Note: the PDK is modified. The flow below ran on IHP SG13G2 with a modified .lib file, in which the cells' delays, pin capacitances and power were randomly rescaled. The results are therefore not those of the original IHP SG13G2. The other PDK files (.lef, .gds, wire RC) are unchanged.

[config.mk]
export PLATFORM = ihp-sg13g2
export DESIGN_NAME = sys_bridge
export DESIGN_NICKNAME = d
export VERILOG_FILES = /design/src/rtl/sys_bridge.sv
export SDC_FILE = /design/constraint.sdc
export NUM_CORES = 1
export LEC_CHECK = 0
export ABC_AREA = 1
export BUFFER_PORTS_ARGS = -buffer_cell sg13g2_buf_2
export CAP_MARGIN = 30
export CORE_UTILIZATION = 42
export CTS_CLUSTER_SIZE = 5
export DETAILED_ROUTE_END_ITERATION = 7
export LIB_FILES = /design/modified/sg13g2_stdcell_typ_1p20V_25C.lib
export PLACE_DENSITY = 0.89
export SLEW_MARGIN = 20
export SYNTH_ARGS = -nofsm -noshare
export SYNTH_HDL_FRONTEND = slang
export SYNTH_SLANG_ARGS = --single-unit
[constraint.sdc]
create_clock -name clk_i -period 1.9 [get_ports clk_i]
set_clock_uncertainty 0.05 [all_clocks]
set_input_delay 0.19 -clock clk_i [delete_from_list [all_inputs] [get_ports clk_i]]
set_output_delay 0.19 -clock clk_i [all_outputs]
set_load 0.05 [all_outputs]
[src/rtl/sys_bridge.sv]
// sys_bridge: CPU data-port bridge to two TC timers plus an external irq.
// Define SYS_BRIDGE_EDGE_IRQ_EN for edge-latched PEND with write-1-to-clear.
`ifndef DEV_ADDR_WD
`define DEV_ADDR_WD 2
`endif
`ifndef WR_EN
`define WR_EN 1'b1
`endif
`ifndef WR_DIS
`define WR_DIS 1'b0
`endif

module sys_bridge #(
    parameter int ERRCNT_WD = 16
) (
    input  logic                    clk_i,
    input  logic                    rst_i,
    input  logic [31:0]             pr_addr_i,
    input  logic                    pr_we_i,
    input  logic [31:0]             pr_wdata_i,
    output logic [31:0]             pr_rdata_o,
    output logic [5:0]              hwint_o,
    output logic                    tc0_we_o,
    output logic                    tc1_we_o,
    output logic [`DEV_ADDR_WD-1:0] tc0_add_o,
    output logic [`DEV_ADDR_WD-1:0] tc1_add_o,
    output logic [31:0]             tc0_dat_o,
    output logic [31:0]             tc1_dat_o,
    input  logic [31:0]             tc0_dat_i,
    input  logic [31:0]             tc1_dat_i,
    input  logic                    tc0_irq_i,
    input  logic                    tc1_irq_i,
    input  logic                    ext_irq_i
);

    localparam logic [ERRCNT_WD-1:0] ERR_MAX = {ERRCNT_WD{1'b1}};

    logic                 wr;
    logic                 dev_hit;
    logic                 sel_tc0;
    logic                 sel_tc1;
    logic                 sel_reg;
    logic                 sel_unm;
    logic [1:0]           reg_idx;
    logic [2:0]           irq;
    logic [2:0]           mask;
    logic [2:0]           pend;
    logic [ERRCNT_WD-1:0] errcnt;
    logic [31:0]          reg_rdata;
    logic                 unused_addr;

    assign wr      = (pr_we_i == `WR_EN);
    assign dev_hit = (pr_addr_i[31:8] == 24'h00007F);
    assign sel_tc0 = dev_hit && (pr_addr_i[7:4] == 4'h0);
    assign sel_tc1 = dev_hit && (pr_addr_i[7:4] == 4'h1);
    assign sel_reg = dev_hit && (pr_addr_i[7:4] == 4'h2);
    assign sel_unm = dev_hit && (pr_addr_i[7:4] > 4'h2);
    assign reg_idx = pr_addr_i[3:2];
    assign irq     = {ext_irq_i, tc1_irq_i, tc0_irq_i};

    assign unused_addr = ^pr_addr_i[1:0];

    assign tc0_we_o  = wr && sel_tc0;
    assign tc1_we_o  = wr && sel_tc1;
    assign tc0_add_o = pr_addr_i[`DEV_ADDR_WD+1:2];
    assign tc1_add_o = pr_addr_i[`DEV_ADDR_WD+1:2];
    assign tc0_dat_o = pr_wdata_i;
    assign tc1_dat_o = pr_wdata_i;

    assign hwint_o = {3'b000, pend & mask};

`ifdef SYS_BRIDGE_EDGE_IRQ_EN
    logic [2:0] irq_q;
    logic [2:0] pend_clr;

    assign pend_clr = (wr && sel_reg && reg_idx == 2'd0) ?
                      pr_wdata_i[2:0] : 3'b000;

    // a rise in the same cycle as a clear of that bit leaves it set
    always_ff @(posedge clk_i) begin
        if (rst_i) begin
            irq_q <= 3'b000;
            pend  <= 3'b000;
        end else begin
            irq_q <= irq;
            pend  <= (pend & ~pend_clr) | (irq & ~irq_q);
        end
    end
`else
    assign pend = irq;
`endif

    always_ff @(posedge clk_i) begin
        if (rst_i) begin
            mask <= 3'b000;
        end else if (wr && sel_reg && reg_idx == 2'd1) begin
            mask <= pr_wdata_i[2:0];
        end
    end

    always_ff @(posedge clk_i) begin
        if (rst_i) begin
            errcnt <= '0;
        end else if (wr && sel_reg && reg_idx == 2'd2) begin
            errcnt <= '0;
        end else if (sel_unm && errcnt != ERR_MAX) begin
            errcnt <= errcnt + 1'b1;
        end
    end

    always_comb begin
        reg_rdata = 32'h0;
        unique case (reg_idx)
            2'd0:    reg_rdata = {29'h0, pend};
            2'd1:    reg_rdata = {29'h0, mask};
            2'd2:    reg_rdata = 32'(errcnt);
            default: reg_rdata = 32'h0;
        endcase
    end

    always_comb begin
        pr_rdata_o = 32'h0;
        unique case (1'b1)
            sel_tc0: pr_rdata_o = tc0_dat_i;
            sel_tc1: pr_rdata_o = tc1_dat_i;
            sel_reg: pr_rdata_o = reg_rdata;
            default: pr_rdata_o = 32'h0;
        endcase
    end

endmodule
[ihp-sg13g2_excerpts/config.mk]
# Excerpt of ihp-sg13g2/config.mk
# A value set with ?= is a default, which the design's own settings replace.
export DONT_USE_CELLS += \
sg13g2_lgcp_1 \
sg13g2_sighold \
sg13g2_slgcp_1 \
sg13g2_dfrbp_2
export IO_PLACER_V ?= Metal2
export IO_PLACER_H ?= Metal3
export MIN_ROUTING_LAYER    ?= Metal2
export MAX_ROUTING_LAYER    ?= Metal5
[ihp-sg13g2_excerpts/tech.lef]
# Excerpt of ihp-sg13g2/lef/sg13g2_tech.lef
LAYER Metal1
  TYPE ROUTING ;
  DIRECTION HORIZONTAL ;
  PITCH 0.42 ;
  WIDTH 0.16 ;
END Metal1
LAYER Metal2
  TYPE ROUTING ;
  DIRECTION VERTICAL ;
  PITCH 0.48 ;
  WIDTH 0.20 ;
END Metal2
LAYER Metal3
  TYPE ROUTING ;
  DIRECTION HORIZONTAL ;
  PITCH 0.42 ;
  WIDTH 0.20 ;
END Metal3
LAYER Metal4
  TYPE ROUTING ;
  DIRECTION VERTICAL ;
  PITCH 0.48 ;
  WIDTH 0.20 ;
END Metal4
LAYER Metal5
  TYPE ROUTING ;
  DIRECTION HORIZONTAL ;
  PITCH 0.42 ;
  WIDTH 0.20 ;
END Metal5
# Excerpt of ihp-sg13g2/lef/sg13g2_stdcell.lef
SITE CoreSite
  CLASS CORE ;
  SIZE 0.48 BY 3.78 ;
END CoreSite
[ihp-sg13g2_excerpts/setRC.tcl]
# Excerpt of ihp-sg13g2/setRC.tcl
# Resistance in kohm and capacitance in pF, per um of wire. Final timing uses extracted values instead.
set_layer_rc -layer Metal2 -resistance 2.53519E-03 -capacitance 1.69121E-04
set_layer_rc -layer Metal3 -resistance 1.54329E-03 -capacitance 1.82832E-04
set_layer_rc -layer Metal4 -resistance 6.31424E-04 -capacitance 1.66454E-04
set_layer_rc -layer Metal5 -resistance 6.84051E-04 -capacitance 8.57431E-05
set_wire_rc -signal -resistance 2.07259E-03 -capacitance 1.73072E-04
set_wire_rc -clock -resistance 2.48603E-03 -capacitance 1.44812E-04
[ihp-sg13g2_excerpts/modified/cells.lib]
/* Modified .lib (not the original IHP SG13G2 values) */
/* Excerpt of the modified library that the flow read. Cells: for some kinds of gate, the type with
   the most instances after synthesis of the first run. Some cells of the worst setup path after
   synthesis of the first run are included. Some of that path's arcs have their delay table, with
   only the index points near the path's slews and loads. The other tables are samples, cut to their
   first index points. Everything else is left out. */
/* /design/modified/sg13g2_stdcell_typ_1p20V_25C.lib (modified) */
library (sg13g2_stdcell_typ_1p20V_25C) {
  delay_model : table_lookup;
  capacitive_load_unit (1,pf);
  leakage_power_unit : "1pW";
  time_unit : "1ns";
  voltage_unit : "1V";
  input_threshold_pct_fall : 50;
  input_threshold_pct_rise : 50;
  nom_voltage : 1.2;
  output_threshold_pct_fall : 50;
  output_threshold_pct_rise : 50;
  slew_lower_threshold_pct_fall : 20;
  slew_lower_threshold_pct_rise : 20;
  slew_upper_threshold_pct_fall : 80;
  slew_upper_threshold_pct_rise : 80;
  power_lut_template (POWER_7x7ds1) {
    variable_1 : input_transition_time;
    variable_2 : total_output_net_capacitance;
  }
  lu_table_template (TIMING_DELAY_7x7ds1) {
    variable_1 : input_net_transition;
    variable_2 : total_output_net_capacitance;
  }
  power_lut_template (passive_POWER_7x1ds1) {
    variable_1 : input_transition_time;
  }
  cell (sg13g2_a22oi_1) {
    area : 10.8486;
    cell_leakage_power : 109.703;
    pin (Y) {
      direction : "output";
      function : "!((A1*A2)+(B1*B2))";
      max_capacitance : 0.3;
      timing () {
        related_pin : "A1";
        timing_sense : negative_unate;
        timing_type : combinational;
        cell_rise (TIMING_DELAY_7x7ds1) {
          index_1 ("0.0186, 0.0966");
          index_2 ("0.001, 0.0234");
          values ( \
            "0.0270376, 0.092775", \
            "0.041014, 0.109428" \
          );
        }
      }
    }
    pin (A1) {
      direction : "input";
      capacitance : 0.00238978;
    }
    pin (A2) {
      direction : "input";
      capacitance : 0.00238368;
    }
    pin (B1) {
      direction : "input";
      capacitance : 0.00233916;
    }
    pin (B2) {
      direction : "input";
      capacitance : 0.00232185;
    }
  }
  cell (sg13g2_and2_1) {
    area : 9.072;
    cell_leakage_power : 155.499;
    pin (X) {
      direction : "output";
      function : "(A*B)";
      max_capacitance : 0.3;
      timing () {
        related_pin : "A";
        timing_sense : positive_unate;
        timing_type : combinational;
        cell_rise (TIMING_DELAY_7x7ds1) {
          index_1 ("0.0186, 0.0966, 0.174");
          index_2 ("0.001, 0.0234");
          values ( \
            "0.0450823, 0.0918558", \
            "0.0669713, 0.114407", \
            "0.0813355, 0.129333" \
          );
        }
      }
    }
    pin (A) {
      direction : "input";
      capacitance : 0.00254256;
    }
    pin (B) {
      direction : "input";
      capacitance : 0.00253612;
    }
  }
  cell (sg13g2_buf_1) {
    area : 7.2576;
    cell_leakage_power : 84.9441;
    pin (X) {
      direction : "output";
      function : "A";
      max_capacitance : 0.3;
      timing () {
        related_pin : "A";
        timing_sense : positive_unate;
        timing_type : combinational;
        cell_fall (TIMING_DELAY_7x7ds1) {
          index_1 ("0.0186, 0.0966");
          index_2 ("0.0234, 0.039");
          values ( \
            "0.0852339, 0.112791", \
            "0.112287, 0.139897" \
          );
        }
      }
      internal_power () {
        related_pin : "A";
        rise_power (POWER_7x7ds1) {
          index_1 ("0.0186, 0.0966");
          index_2 ("0.001, 0.0234");
          values ( \
            "0.0098288, 0.010534", \
            "0.00936205, 0.00994007" \
          );
        }
      }
    }
    pin (A) {
      direction : "input";
      capacitance : 0.00212759;
    }
  }
  cell (sg13g2_dfrbpq_1) {
    area : 48.9888;
    cell_leakage_power : 510.516;
    pin (Q) {
      direction : "output";
      function : "IQ";
      max_capacitance : 0.3;
      timing () {
        related_pin : "CLK";
        timing_sense : non_unate;
        timing_type : rising_edge;
        cell_rise (TIMING_DELAY_7x7ds1) {
          index_1 ("0.0186, 0.0966, 0.174");
          index_2 ("0.001, 0.0234");
          values ( \
            "0.0844085, 0.11964", \
            "0.104697, 0.140239", \
            "0.118558, 0.154035" \
          );
        }
      }
    }
    pin (CLK) {
      direction : "input";
      capacitance : 0.00235423;
      internal_power () {
        rise_power (passive_POWER_7x1ds1) {
          index_1 ("0.0186, 0.0966, 0.174");
          values ( \
            "0.0208785, 0.0201483, 0.0201982" \
          );
        }
      }
    }
    pin (D) {
      direction : "input";
      capacitance : 0.00120668;
    }
    pin (RESET_B) {
      direction : "input";
      capacitance : 0.00432366;
    }
    ff (IQ,IQN) {
      clear : "RESET_B'";
      clocked_on : "CLK";
      next_state : "D";
    }
  }
  cell (sg13g2_inv_1) {
    area : 5.4432;
    cell_leakage_power : 40.322;
    pin (Y) {
      direction : "output";
      function : "!(A)";
      max_capacitance : 0.3;
      timing () {
        related_pin : "A";
        timing_sense : negative_unate;
        timing_type : combinational;
        cell_fall (TIMING_DELAY_7x7ds1) {
          index_1 ("0.0186, 0.0966, 0.174");
          index_2 ("0.001, 0.0234");
          values ( \
            "0.0129245, 0.0468963", \
            "0.0257947, 0.0766025", \
            "0.0327644, 0.0987318" \
          );
        }
      }
    }
    pin (A) {
      direction : "input";
      capacitance : 0.00318287;
    }
  }
  cell (sg13g2_nand2_1) {
    area : 7.2576;
    cell_leakage_power : 72.3086;
    pin (Y) {
      direction : "output";
      function : "!(A*B)";
      max_capacitance : 0.3;
    }
    pin (A) {
      direction : "input";
      capacitance : 0.00294365;
    }
    pin (B) {
      direction : "input";
      capacitance : 0.00303768;
    }
  }
  cell (sg13g2_nand4_1) {
    area : 10.8864;
    pin (Y) {
      direction : "output";
      function : "!(A*B*C*D)";
      max_capacitance : 0.3;
      timing () {
        related_pin : "C";
        timing_sense : negative_unate;
        timing_type : combinational;
        cell_fall (TIMING_DELAY_7x7ds1) {
          index_1 ("0.0186, 0.0966");
          index_2 ("0.001, 0.0234, 0.039");
          values ( \
            "0.0657275, 0.213405, 0.315085", \
            "0.0870172, 0.238295, 0.340322" \
          );
        }
      }
    }
    pin (A) {
      direction : "input";
      capacitance : 0.00292845;
    }
    pin (B) {
      direction : "input";
      capacitance : 0.00307055;
    }
    pin (C) {
      direction : "input";
      capacitance : 0.00308965;
    }
    pin (D) {
      direction : "input";
      capacitance : 0.00305933;
    }
  }
  cell (sg13g2_nor2_1) {
    area : 7.2576;
    cell_leakage_power : 85.4112;
    pin (Y) {
      direction : "output";
      function : "!(A+B)";
      max_capacitance : 0.3;
    }
    pin (A) {
      direction : "input";
      capacitance : 0.00334475;
    }
    pin (B) {
      direction : "input";
      capacitance : 0.00321097;
    }
  }
  cell (sg13g2_nor3_1) {
    area : 9.072;
    pin (Y) {
      direction : "output";
      function : "!(A+B+C)";
      max_capacitance : 0.3;
      timing () {
        related_pin : "C";
        timing_sense : negative_unate;
        timing_type : combinational;
        cell_rise (TIMING_DELAY_7x7ds1) {
          index_1 ("0.0186, 0.0966, 0.174");
          index_2 ("0.001, 0.0234");
          values ( \
            "0.0368299, 0.171455", \
            "0.0535518, 0.191164", \
            "0.0645865, 0.211483" \
          );
        }
      }
    }
    pin (A) {
      direction : "input";
      capacitance : 0.00331208;
    }
    pin (B) {
      direction : "input";
      capacitance : 0.00332449;
    }
    pin (C) {
      direction : "input";
      capacitance : 0.00318864;
    }
  }
  cell (sg13g2_o21ai_1) {
    area : 9.072;
    cell_leakage_power : 68.3856;
    pin (Y) {
      direction : "output";
      function : "!((A1+A2)*B1)";
      max_capacitance : 0.3;
      timing () {
        related_pin : "A2";
        timing_sense : negative_unate;
        timing_type : combinational;
        cell_rise (TIMING_DELAY_7x7ds1) {
          index_1 ("0.0186, 0.0966, 0.174");
          index_2 ("0.0234, 0.039, 0.0648");
          values ( \
            "0.110346, 0.165105, 0.255565", \
            "0.128516, 0.183455, 0.273975", \
            "0.146265, 0.201428, 0.291968" \
          );
        }
      }
      internal_power () {
        related_pin : "B1";
        rise_power (POWER_7x7ds1) {
          index_1 ("0.0186, 0.0966, 0.174");
          index_2 ("0.001, 0.0234, 0.039");
          values ( \
            "0.00296896, 0.00386929, 0.00385593", \
            "0.00270009, 0.00345551, 0.00352383", \
            "0.00296003, 0.00320192, 0.00344096" \
          );
        }
      }
    }
    pin (A1) {
      direction : "input";
      capacitance : 0.00273096;
    }
    pin (A2) {
      direction : "input";
      capacitance : 0.00270589;
    }
    pin (B1) {
      direction : "input";
      capacitance : 0.0025998;
    }
  }
  cell (sg13g2_or2_2) {
    area : 10.8864;
    cell_leakage_power : 102.553;
    pin (X) {
      direction : "output";
      function : "(A+B)";
      max_capacitance : 0.6;
      timing () {
        related_pin : "A";
        timing_sense : positive_unate;
        timing_type : combinational;
        cell_rise (TIMING_DELAY_7x7ds1) {
          index_1 ("0.0186, 0.0966, 0.174");
          index_2 ("0.001, 0.0468");
          values ( \
            "0.0406122, 0.0842941", \
            "0.0659544, 0.110105", \
            "0.0832662, 0.128724" \
          );
        }
      }
    }
    pin (A) {
      direction : "input";
      capacitance : 0.00216136;
    }
    pin (B) {
      direction : "input";
      capacitance : 0.00200959;
    }
  }
  cell (sg13g2_tiehi) {
    area : 7.2576;
    cell_leakage_power : 47.6142;
    pin (L_HI) {
      direction : "output";
      function : "1";
    }
  }
}
# results with the modified .lib
== After elaboration in Yosys (flattened, before gate mapping) ==
Index checks and enable logic that the tools add are counted.
Word-level totals
  register bits after elaboration: 19
  latch bits: 0
  memory bits (writable): 0
  ROM bits: 0
  bits of input ports: 134
  output and inout bits: 108
  memories kept: 0
Cells by class
  $add $sub $neg: 1
  multipliers: 0
  divide/modulo/power cells: 0
  magnitude comparators: 1
  equality and inequality tests: 6
  shift operators: 0
  multiplexer cells: 2
  bitwise operators: 1
  reduce and logical (&&, ||, !) cells: 13
Operators with widths (count)
  one-hot mux 32 bit (3 select lines): 1
  one-hot mux 16 bit (3 select lines): 1
  == test 24 x 7 -> 1 bit, second input constant: 1
  adder 16 x 1 -> 16 bit, second input constant: 1
  != test 16 bit, second input constant: 1
  logical AND 1 bit: 10
  == test 4 x 1 -> 1 bit, second input constant: 1
  == test 4 x 2 -> 1 bit, second input constant: 1
  greater-than comparator 4 x 2 -> 1 bit, second input constant: 1
  zero test 4 bit: 1
  bitwise AND 3 bit: 1
  == test 2 x 1 -> 1 bit, second input constant: 1
  == test 2 bit, second input constant: 1
  zero test 2 bit: 1
  OR reduction 2 bit: 1

== Longest topological paths before layout ==
Gate-level depths: netlist of the first run.
  depth in word-level cells: 5
  depth in mapped cells: 12

== Worst setup path after synthesis of the first run ==
OpenSTA, ideal clock, no wires.
  kind: input -> output
  start: input port pr_addr_i[18]
  end: output port pr_rdata_o[10]
  data arrival time: 0.978 ns
  required time: 1.660 ns
  slack: 0.682 ns
  stages: 8
  cells stage by stage: nor4_1 nand4_1 nor2_1 inv_1 nor3_1 nand2_1 buf_1 o21ai_1
On the way
  longest elaborated chain between the ends: 3
  elaborated cells on any way between the ends: 5
  classes of those cells: eq/ne (1); mux (1); reduce/logical (3)
Ends and longest elaborated chain
  start, declared: line 18  | input logic [31:0] pr_addr_i,
  == test 24 x 7 -> 1 bit (*): line 53  | assign dev_hit = (pr_addr_i[31:8] == 24'h00007F);
  logical AND 1 bit, on equally long branches: line 56, 54, 55
  one-hot mux 32 bit (3 select lines) (*): line 123  | unique case (1'b1)
  end, declared: line 21  | output logic [31:0] pr_rdata_o,
Every way passes the cells marked *; elsewhere a longest branch is shown, timed or not.

== Worst setup path in the final report of the first run ==
  start: input port pr_addr_i[18]
  end: output port pr_rdata_o[22]
Same word-level chain as after synthesis.

== The excerpt's cells in the synthesized netlist of the first run ==
Instances and area
  buf_1: count 77, area of all instances 558.8 µm²
  o21ai_1: count 63, area of all instances 571.5 µm²
  inv_1: count 49, area of all instances 266.7 µm²
  nand2_1: count 29, area of all instances 210.5 µm²
  nor2_1: count 25, area of all instances 181.4 µm²
  dfrbpq_1: count 19, area of all instances 930.8 µm²
  a22oi_1: count 16, area of all instances 173.6 µm²
  nor3_1: count 7, area of all instances 63.5 µm²
  and2_1: count 5, area of all instances 45.4 µm²
  nand4_1: count 2, area of all instances 21.8 µm²
  or2_2: count 1, area of all instances 10.9 µm²
  tiehi: count 1, area of all instances 7.3 µm²
  types not in the excerpt (14): count 55, area of all instances 680.4 µm²
  all cells: count 349, area of all instances 3722.5 µm²

== Cell delays on the worst setup path before layout of the first run ==
OpenSTA, ideal clock, no wires.
Launch
  kind: input -> output
  arrival at the input port: 0.1900 ns
Arcs
  nor4_1: pins A -> Y, edges fall -> rise, input slew 0.0000 ns, fanout 1, load capacitance 0.0032 pF, arc delay 0.0911 ns
  nand4_1: pins C -> Y, edges rise -> fall, input slew 0.0778 ns, fanout 1, load capacitance 0.0031 pF, arc delay 0.0962 ns
  nor2_1: pins B -> Y, edges fall -> rise, input slew 0.0654 ns, fanout 2, load capacitance 0.0062 pF, arc delay 0.0548 ns
  inv_1: pins A -> Y, edges rise -> fall, input slew 0.0518 ns, fanout 3, load capacitance 0.0122 pF, arc delay 0.0389 ns
  nor3_1: pins C -> Y, edges fall -> rise, input slew 0.0316 ns, fanout 3, load capacitance 0.0092 pF, arc delay 0.0892 ns
  nand2_1: pins A -> Y, edges rise -> fall, input slew 0.1030 ns, fanout 5, load capacitance 0.0123 pF, arc delay 0.0928 ns
  buf_1: pins A -> X, edges fall -> fall, input slew 0.0765 ns, fanout 10, load capacitance 0.0255 pF, arc delay 0.1091 ns
  o21ai_1: pins A2 -> Y, edges fall -> rise, input slew 0.0684 ns, fanout 1, load capacitance 0.0500 pF, arc delay 0.2154 ns
End of the path
  data arrival time: 0.9775 ns
  required time: 1.6600 ns
  slack: 0.6825 ns

# results with the modified .lib
==> impl_metrics.ini, run 1 <==
[synth]
muxShareOfSynthArea = 0
synth_cell_types = 26
syn_area_um2 = 3720
synth_comb_area_leader = compound AO/OA/AOI/OAI gates
syn_inst = 349
ys_warn_count = 1
synthDominantCellAreaShare = 0.250
yosys.area_share.xor_xnor = 0
yosys.area.top_type = dfrbpq_1
synth-simple-area-share = 0.220
seq_area_frac_synth = 0.250
yosys-top-cells-area = dfrbpq_1, o21ai_1, buf_1
ys_ff_latch = 19
synth.avg_cell_area_um2 = 10.7
synth_compound_area_frac = 0.285

[cts]
cts_tree = built
postCtsSetupBuffers = 0
htreeDepth = 2
clock-root-buffer = buf_4
cts_sinks = 19
cts_buffers = 5
cts_resized = 0
ctsHoldBuffers = 0
clk_latency_ps = 140
clk_path_buf_depth = 2
clkSlewWorstSetupHoldPaths_ps = 30

[critical_path]
worstSetupStartpoint = pr_addr_i[18]
critPathRequiredTime_ps = 1660
critPathMaxFanout = 8
cp-start-kind = primary input
r2r-end = errcnt[3]$_SDFFE_PP0P_
crit_path_top_delay_cell = nor3_1
critical_path.endpoint = pr_rdata_o[22]
r2r-start = errcnt[1]$_SDFFE_PP0P_
r2r_cells = 11
crit_chain = buf_2, nor4_1, nand4_1, nor2_1, inv_1, nor3_1, buf_1, buf_1, nand2_1, o21ai_1, buf_2
critPathBufInv = 5
reg2reg_setup_slack_ps = 650
crit_family = simple AND/OR/NAND/NOR gates
arrival_ps = 1260
crit_type = primary input to primary output
critical-path-max-stage-delay_ps = 220
critPathCaptureType = primary output
cp.depth = 11

[global_route]
grt_use_metal4 = 0.00144
grtUsagemetal2 = 0.290
antenna_found_initial = 0
grt_pass1_vias = 2449
grt_pass1_wl_um = 17300
metal3_usage = 0.109
grtUsageTotal = 0.0941
grt_max_degree = 9
grt_overflow = 0
busiest_layer = Metal2

[min_path]
holdPathStages = 2
hp-class = flip-flop to flip-flop

[sta]
tns_ps = 0
worst_hold_slack_ps = 95.0
drv_slew = 0
fmax_mhz = 666
setup_viol = 0
finalCritPeriodShare = 0.790
worst_slew_pin_slew_ps = 276
slew_headroom = 0.890
hold_viol_final = 0
fanout_violations = 0
rsz0062_at_grt = false
finalWorstPathRequiredPeriod_ps = 1500

[run_status]
status = finished, final reports clean

[floorplan]
num_rows = 24
nWellTaps = 0
start_util = 0.438
die-area_um2 = 16700
die_w_um = 129
die_h_um = 129
core-area_um2 = 8490
ios = 242

[power]
p_leak_nw = 209
max-vdd-ir-drop_mv = 4.17
power_density_nw_per_um2 = 306

[placement]
placedCellCount = 451
port_buffers = 149
place_area_um2 = 4690
dp_hpwl_um = 10400
gp_congestion = 0.503

[finish]
num-fill-cells = 511
final_net_count = 592
regArea_um2 = 931
fin_cells = 457
final_cell_area_um2 = 4770
drive_above_1_share = 0.383
antennaDiodeCount = 0
area_growth_pct = 28.2
multi_input_area_um2 = 1880

[drt]
vias_per_cell = 5.69
drt_iter0_markers = 206
num_vias = 2599
totalWireLength_um = 11800
drc = 0
drt.antenna.violating_nets = 0
wl_per_cell_um = 25.7
dr.pass1.iters = 5

[run]
maxCapViolCount = 0
power by group:
part           internal [mW]  switching (mW)
clock                  0.183          0.0823
sequential              1.02   0.00000000286
combinational          0.108          0.0647
sequential cells by signal, summed over array words and instances (netlist names):
signal and cells:
mask 3, errcnt 16
cells in the final DEF, fill, tap and decap left out, types with 7 or more instances in the layout:
cell,synthesis,layout
a22oi_1,16,16
nand2_1,29,29
nor3_1,7,7
inv_1,49,49
tiehi,1,19
a21oi_1,14,14
buf_1,77,14
o21ai_1,63,63
nor2_1,25,25
buf_2,1,150
a21oi_2,10,10
dfrbpq_1,19,19
worst min path at each step:
| stage | startpoint | to | slack, ps |
|---|---|---|---|
| 3_5_place_dp | errcnt[15]$_SDFFE_PP0P_ | errcnt[15]$_SDFFE_PP0P_ | 90 |
| 4_1_cts | errcnt[15]$_SDFFE_PP0P_ | errcnt[15]$_SDFFE_PP0P_ | 100 |
| 2_1_floorplan | errcnt[14]$_SDFFE_PP0P_ | errcnt[14]$_SDFFE_PP0P_ | 90 |
| 5_1_grt | pr_wdata_i[2] | mask[2]$_SDFFE_PP0P_ | 100 |
| 6_report | errcnt[15]$_SDFFE_PP0P_ | errcnt[15]$_SDFFE_PP0P_ | 90 |
| 3_3_place_gp | errcnt[15]$_SDFFE_PP0P_ | errcnt[15]$_SDFFE_PP0P_ | 90 |
layer usage:
layer,vias to the layer above,share of wire,routed length [um]
Metal5,-,0,0
Metal4,0,0.075,884
Metal3,134,0.31,3630
Metal2,1170,0.62,7240
Metal1,1295,-,-
worst register-to-register path: cells and delay by family (launching register included):
kind | cells | stage delay [ps]
flops | 1 | 130
buf+inv | 1 | 150
simple gates | 9 | 830
compound gates | 1 | 20
synthesized netlist by cell type:
master    instances
o21ai_1          63
nor4_1            4
a22oi_1          16
and2_1            5
nor2b_1           5
a21oi_2          10
nor3_1            7
nor3_2            5
nor4_2            2
nor2_1           25
a21oi_1          14
and4_1            1
or2_2             1
nand4_1           2
buf_4             1
buf_1            77
inv_1            49
tiehi             1
tielo             1
buf_8             2
buf_2             1
nand3_1           4
nand2_1          29
a221oi_1          3
dfrbpq_1         19
nand2_2           2
through the flow:
stage	power, mW	util	worst slack, ps
floorplan	1.23	-	682
global placement	1.20	0.553	448
detailed placement	1.20	0.553	408
CTS	1.47	0.562	403
global route	1.49	0.562	250
finish	1.46	0.562	399
area by class of cell:
cell class | instances | area share
clock buffers | 6 | 0.0171
flip-flops and latches | 19 | 0.195
inverters | 49 | 0.0559
repair buffers | 163 | 0.304
tie cells | 22 | 0.0334
multi-input cells | 198 | 0.394
cell families after synthesis:
group / count (synthesis)
other cells: 2
compound gates: 106
buf+inv: 130
simple gates: 92
flops: 19
No activity file was read; power rests on OpenSTA's default activity.
==> run 2: changes to the inputs <==
Settings changed: CORE_UTILIZATION 42 to 39, PLACE_DENSITY 0.89 to 0.83.
Clock period 1.9 ns to 1.5 ns, I/O delays scaled along.
# results with the modified .lib
==> run 2 against run 1 <==
Clock power is 29% higher. Sequential share of layout area is 0.21 points lower. Combinational power rose by 28%. Register-to-register slack got worse by 410 ps. Power rose by 27%. Sequential power grew 27%. Via count grew 1.1%. Setup slack worse by 220 ps. Routed wire length rose by 1.8%. Core utilization decreased by 3.8 points. Highest routed layer is now Metal5.
==> impl_metrics.ini, run 2 (synthesis results as in run 1) <==
[finish]
largest_reg_flops = 16
drive_above_1_share = 0.379
num-fill-cells = 572
final_common_cell = buf_2
reg.largest.list = errcnt x16, mask x3
final_cell_area_um2 = 4830
final_net_count = 599
antennaDiodeCount = 0
top_register = errcnt
area_growth_pct = 29.6
mostFrequentLayoutCells = buf_2, o21ai_1, inv_1

[sta]
rsz0062_at_grt = false
hold_viol_final = 0
worst_slew_pin_slew_ps = 173
fmax_mhz = 756
drv_slew = 0
tns_ps = 0
worst_hold_slack_ps = 61.5
setup_viol = 0
slew_headroom = 0.931
finalWorstPathRequiredPeriod_ps = 1320
finalCritPeriodShare = 0.882
fanout_violations = 0

[drt]
totalWireLength_um = 12000
dr_wl_metal3_um = 3860
wl_metal2_um = 7370
drc = 0
drt_iter0_markers = 147
drt.antenna.violating_nets = 0
num_vias = 2627
wl_per_cell_um = 25.8
wl_metal4_um = 715
vias_per_cell = 5.66
dr.pass1.iters = 4

[run]
maxCapViolCount = 0

[global_route]
grt_pass1_wl_um = 17700
antenna_found_initial = 0
grtUsageTotal = 0.0911
grt_pass1_vias = 2505
grt_max_degree = 9
grt_overflow = 0

[floorplan]
nWellTaps = 0
die_h_um = 133
core-area_um2 = 9210
start_util = 0.404
die_w_um = 133
num_rows = 25
ios = 242
die-area_um2 = 17600

[cts]
cts_buffers = 5
clock-root-buffer = buf_4
postCtsSetupBuffers = 0
clk_path_buf_depth = 2
clkSlewWorstSetupHoldPaths_ps = 30
cts_sinks = 19
cts_tree = built
ctsHoldBuffers = 0
htreeDepth = 2
clk_latency_ps = 150
cts_resized = 0

[critical_path]
arrival_ps = 1120
crit_chain = buf_2, nand2_1, nor3_1, nand4_1, nor2_1, inv_1, nor3_1, buf_1, buf_1, nand2_1, o21ai_1, buf_2
critPathCaptureType = primary output
cp-start-kind = primary input
critical-path-max-stage-delay_ps = 130
reg2reg_setup_slack_ps = 240
critPathMaxFanout = 8
crit_path_top_delay_cell = nand4_1
critPathRequiredTime_ps = 1300
crit_type = primary input to primary output

[placement]
dp_hpwl_um = 10400
place_area_um2 = 4740
gp_congestion = 0.502
port_buffers = 149

[min_path]
hp-class = primary input to flip-flop

[run_status]
status = finished, final reports clean

[power]
max-vdd-ir-drop_mv = 5.15
power_density_nw_per_um2 = 385
p_leak_nw = 241
run 2: per-stage QoR:
stage	power, mW	worst slack, ps	std cells	utilization
after global routing	1.90	55.8	464	0.524
after CTS	1.86	193	464	0.524
after detailed placement	1.53	197	458	0.515
after floorplan	1.56	362	369	-
final	1.86	178	464	0.524
after global placement	1.52	218	458	0.515
run 2: layout make-up:
cell class	count	area, um^2	area share
clock buffers	6	81.6	0.0169
inverters	49	267	0.0553
multi-input cells	198	1880	0.390
flip-flops and latches	19	931	0.193
tie cells	22	160	0.0331
repair buffers	170	1510	0.312
run 2: worst paths after layout:
kind,from,endpoint,cells past startpoint
hold reg to reg,errcnt[15]$_SDFFE_PP0P_,errcnt[15]$_SDFFE_PP0P_,2
setup reg to reg,errcnt[0]$_SDFFE_PP0P_,errcnt[3]$_SDFFE_PP0P_,11
setup / recovery,pr_addr_i[13],pr_rdata_o[24],12
hold / removal,pr_wdata_i[0],mask[0]$_SDFFE_PP0P_,3
run 2: routing by layer:
metal | GRT usage | vias to the layer above | share of wire
Metal1 | - | 1313 | -
Metal2 | 0.277 | 1172 | 0.62
Metal3 | 0.106 | 138 | 0.32
Metal4 | 0.00374 | 4 | 0.060
Metal5 | 0 | - | 0.00092
run 2: power breakdown:
part	internal [mW]	switching, mW
Sequential	1.30	0.00000000462
Combinational	0.138	0.0830
Clock	0.232	0.109
Total	1.67	0.192
run 2: worst max-delay path, delay by kind of cell:
kind | cells | cell delay [ps]
buffers and inverters | 5 | 480
AO/OA/AOI/OAI | 1 | 30
AND/OR/NAND/NOR | 6 | 470
==> run 3: changes to the inputs <==
==> constraint.sdc (replaced) <==
create_clock -name clk_i -period 1.5 [get_ports clk_i]
set_clock_uncertainty 0.05 [all_clocks]
set_input_delay 0.225 -clock clk_i [delete_from_list [all_inputs] [get_ports clk_i]]
set_output_delay 0.225 -clock clk_i [all_outputs]
set_load 0.05 [all_outputs]
# results with the modified .lib
==> run 3 against run 2 <==
Setup slack got worse by 82 ps. Routed wire length decreased by 1.7%. Design area increased by 0.83%. Sequential cell count unchanged. Sequential share of layout area decreased by 0.16 points. Power decreased by 0.26%. Clock power decreased by 1%. Via count decreased by 1.6%. Sequential power about the same. Critical endpoint is now pr_rdata_o[9].
==> impl_metrics.ini, run 3 (synthesis results as in run 1) <==
[global_route]
antenna_found_initial = 0
grtUsageTotal = 0.0885
grt_max_degree = 9
grt_pass1_vias = 2527
grt_overflow = 0
grt_pass1_wl_um = 17400

[power]
power_density_nw_per_um2 = 381
p_leak_nw = 239
swShare = 0.101
max-vdd-ir-drop_mv = 4.90
power.internal_mw = 1.67
pwr-share-comb = 0.119
pwr-share-clk = 0.182
seqPwrFrac = 0.699
p_switching_uw = 187

[cts]
postCtsSetupBuffers = 0
clk_path_buf_depth = 2
clock-root-buffer = buf_4
ctsHoldBuffers = 0
cts_resized = 0
cts_sinks = 19
cts_buffers = 5
htreeDepth = 2
clkSlewWorstSetupHoldPaths_ps = 30
cts_tree = built
clk_latency_ps = 140

[drt]
dr_wl_metal3_um = 3810
dr.pass1.iters = 4
wl_metal2_um = 7470
wl_per_cell_um = 25.4
drt.antenna.violating_nets = 0
totalWireLength_um = 11700
vias_per_cell = 5.59
drt_iter0_markers = 182
num_vias = 2584
drc = 0
wl_metal4_um = 467

[placement]
port_buffers = 149
gp_congestion = 0.502
placedCellCount = 456
dp_hpwl_um = 10300

[critical_path]
r2r-end = errcnt[3]$_SDFFE_PP0P_
crit_path_top_delay_cell = nand4_1
reg2reg_setup_slack_ps = 240
cpMostUsedCell = buf_2
crit_type = primary input to primary output
critPathCaptureType = primary output
critical-path-max-stage-delay_ps = 130
crit_chain = buf_2, nand2_1, nor3_1, nand4_1, nor2_1, inv_1, nor3_2, nand2_1, buf_2, buf_1, o21ai_1, buf_2
cp-start-kind = primary input
critPathRequiredTime_ps = 1220
r2r_cells = 11
r2r-start = errcnt[1]$_SDFFE_PP0P_
critPathMaxFanout = 6
arrival_ps = 1130

[finish]
mostFrequentLayoutCells = buf_2, o21ai_1, inv_1
antennaDiodeCount = 0
fin_cells = 462
largest_reg_flops = 16
final_common_cell = buf_2
reg.largest.list = errcnt x16, mask x3
top_register = errcnt
drive_above_1_share = 0.394
area_growth_pct = 30.7
final_net_count = 597

[sta]
drv_slew = 0
rsz0062_at_grt = false
fanout_violations = 0
worst_slew_pin_slew_ps = 153
setup_viol = 0
slew_headroom = 0.939
finalWorstPathRequiredPeriod_ps = 1400
finalCritPeriodShare = 0.936
hold_viol_final = 0
tns_ps = 0
fmax_mhz = 712

[floorplan]
die_w_um = 133
die_h_um = 133
num_rows = 25
die-area_um2 = 17600
ios = 242
nWellTaps = 0
core-area_um2 = 9210
start_util = 0.404

[min_path]
hp-class = flip-flop to flip-flop
min_to = errcnt[15]$_SDFFE_PP0P_
hp-start = errcnt[15]$_SDFFE_PP0P_
holdPathStages = 2

[run]
maxCapViolCount = 0

[run_status]
status = finished, final reports clean
[run 3: cell count changes in the layout (fill, tap and decap cells not counted), sizes merged]
| cell | change |
|---|---|
| buf | -2 |
[run 3: area by class of cell]
type	instances	area [um^2]
multi-input cells	198	1900
tie cells	22	160
repair buffers	168	1530
flip-flops and latches	19	931
clock buffers	6	81.6
fillers	582	4340
inverters	49	267
[run 3: power by group through the flow]
stage               sequential (mW)  combinational, mW  clock [mW]
detailed placement             1.31              0.216           0
global placement               1.31              0.213           0
finish                         1.30              0.220       0.337
CTS                            1.30              0.217       0.343
floorplan                      1.31              0.247           0
global route                   1.29              0.232       0.367
[run 3: worst max-delay path, delay by kind of cell]
kind / cells / cell delay [ps]
and+or+nand+nor: 6 / 470
buffers and inverters: 5 / 380
AOI/OAI and AO/OA: 1 / 50
[run 3: metal layers]
metal / track usage / share of wire / up-vias
Metal1: - / - / 1304
Metal2: 0.265 / 0.64 / 1185
Metal3: 0.107 / 0.32 / 93
Metal4: 0.00374 / 0.040 / 2
Metal5: 0 / 0 / -
[run 3: through the flow]
| stage | worst slack [ps] | cell area, um^2 | utilization | total power, mW | hold WS, ps |
|---|---|---|---|---|---|
| after floorplan | 212 | 3870 | - | 1.56 | 85.4 |
| after global placement | 91.8 | 4740 | 0.514 | 1.52 | 92.0 |
| after detailed placement | 68.4 | 4740 | 0.514 | 1.52 | 92.6 |
| after CTS | 63.2 | 4820 | 0.523 | 1.86 | 96.7 |
| after global routing | 4.69 | 4870 | 0.528 | 1.89 | 107 |
| final | 95.4 | 4870 | 0.528 | 1.85 | 95.7 |
[run 3: worst max-delay path by stage]
| stage | from | to | slack [ps] |
|---|---|---|---|
| floorplan | pr_addr_i[18] | pr_rdata_o[10] | 210 |
| global placement | pr_addr_i[13] | pr_rdata_o[10] | 90 |
| detailed placement | pr_addr_i[13] | pr_rdata_o[9] | 70 |
| CTS | pr_addr_i[13] | pr_rdata_o[9] | 60 |
| global route | pr_addr_i[13] | pr_rdata_o[8] | 5 |
| finish | pr_addr_i[12] | pr_rdata_o[9] | 100 |
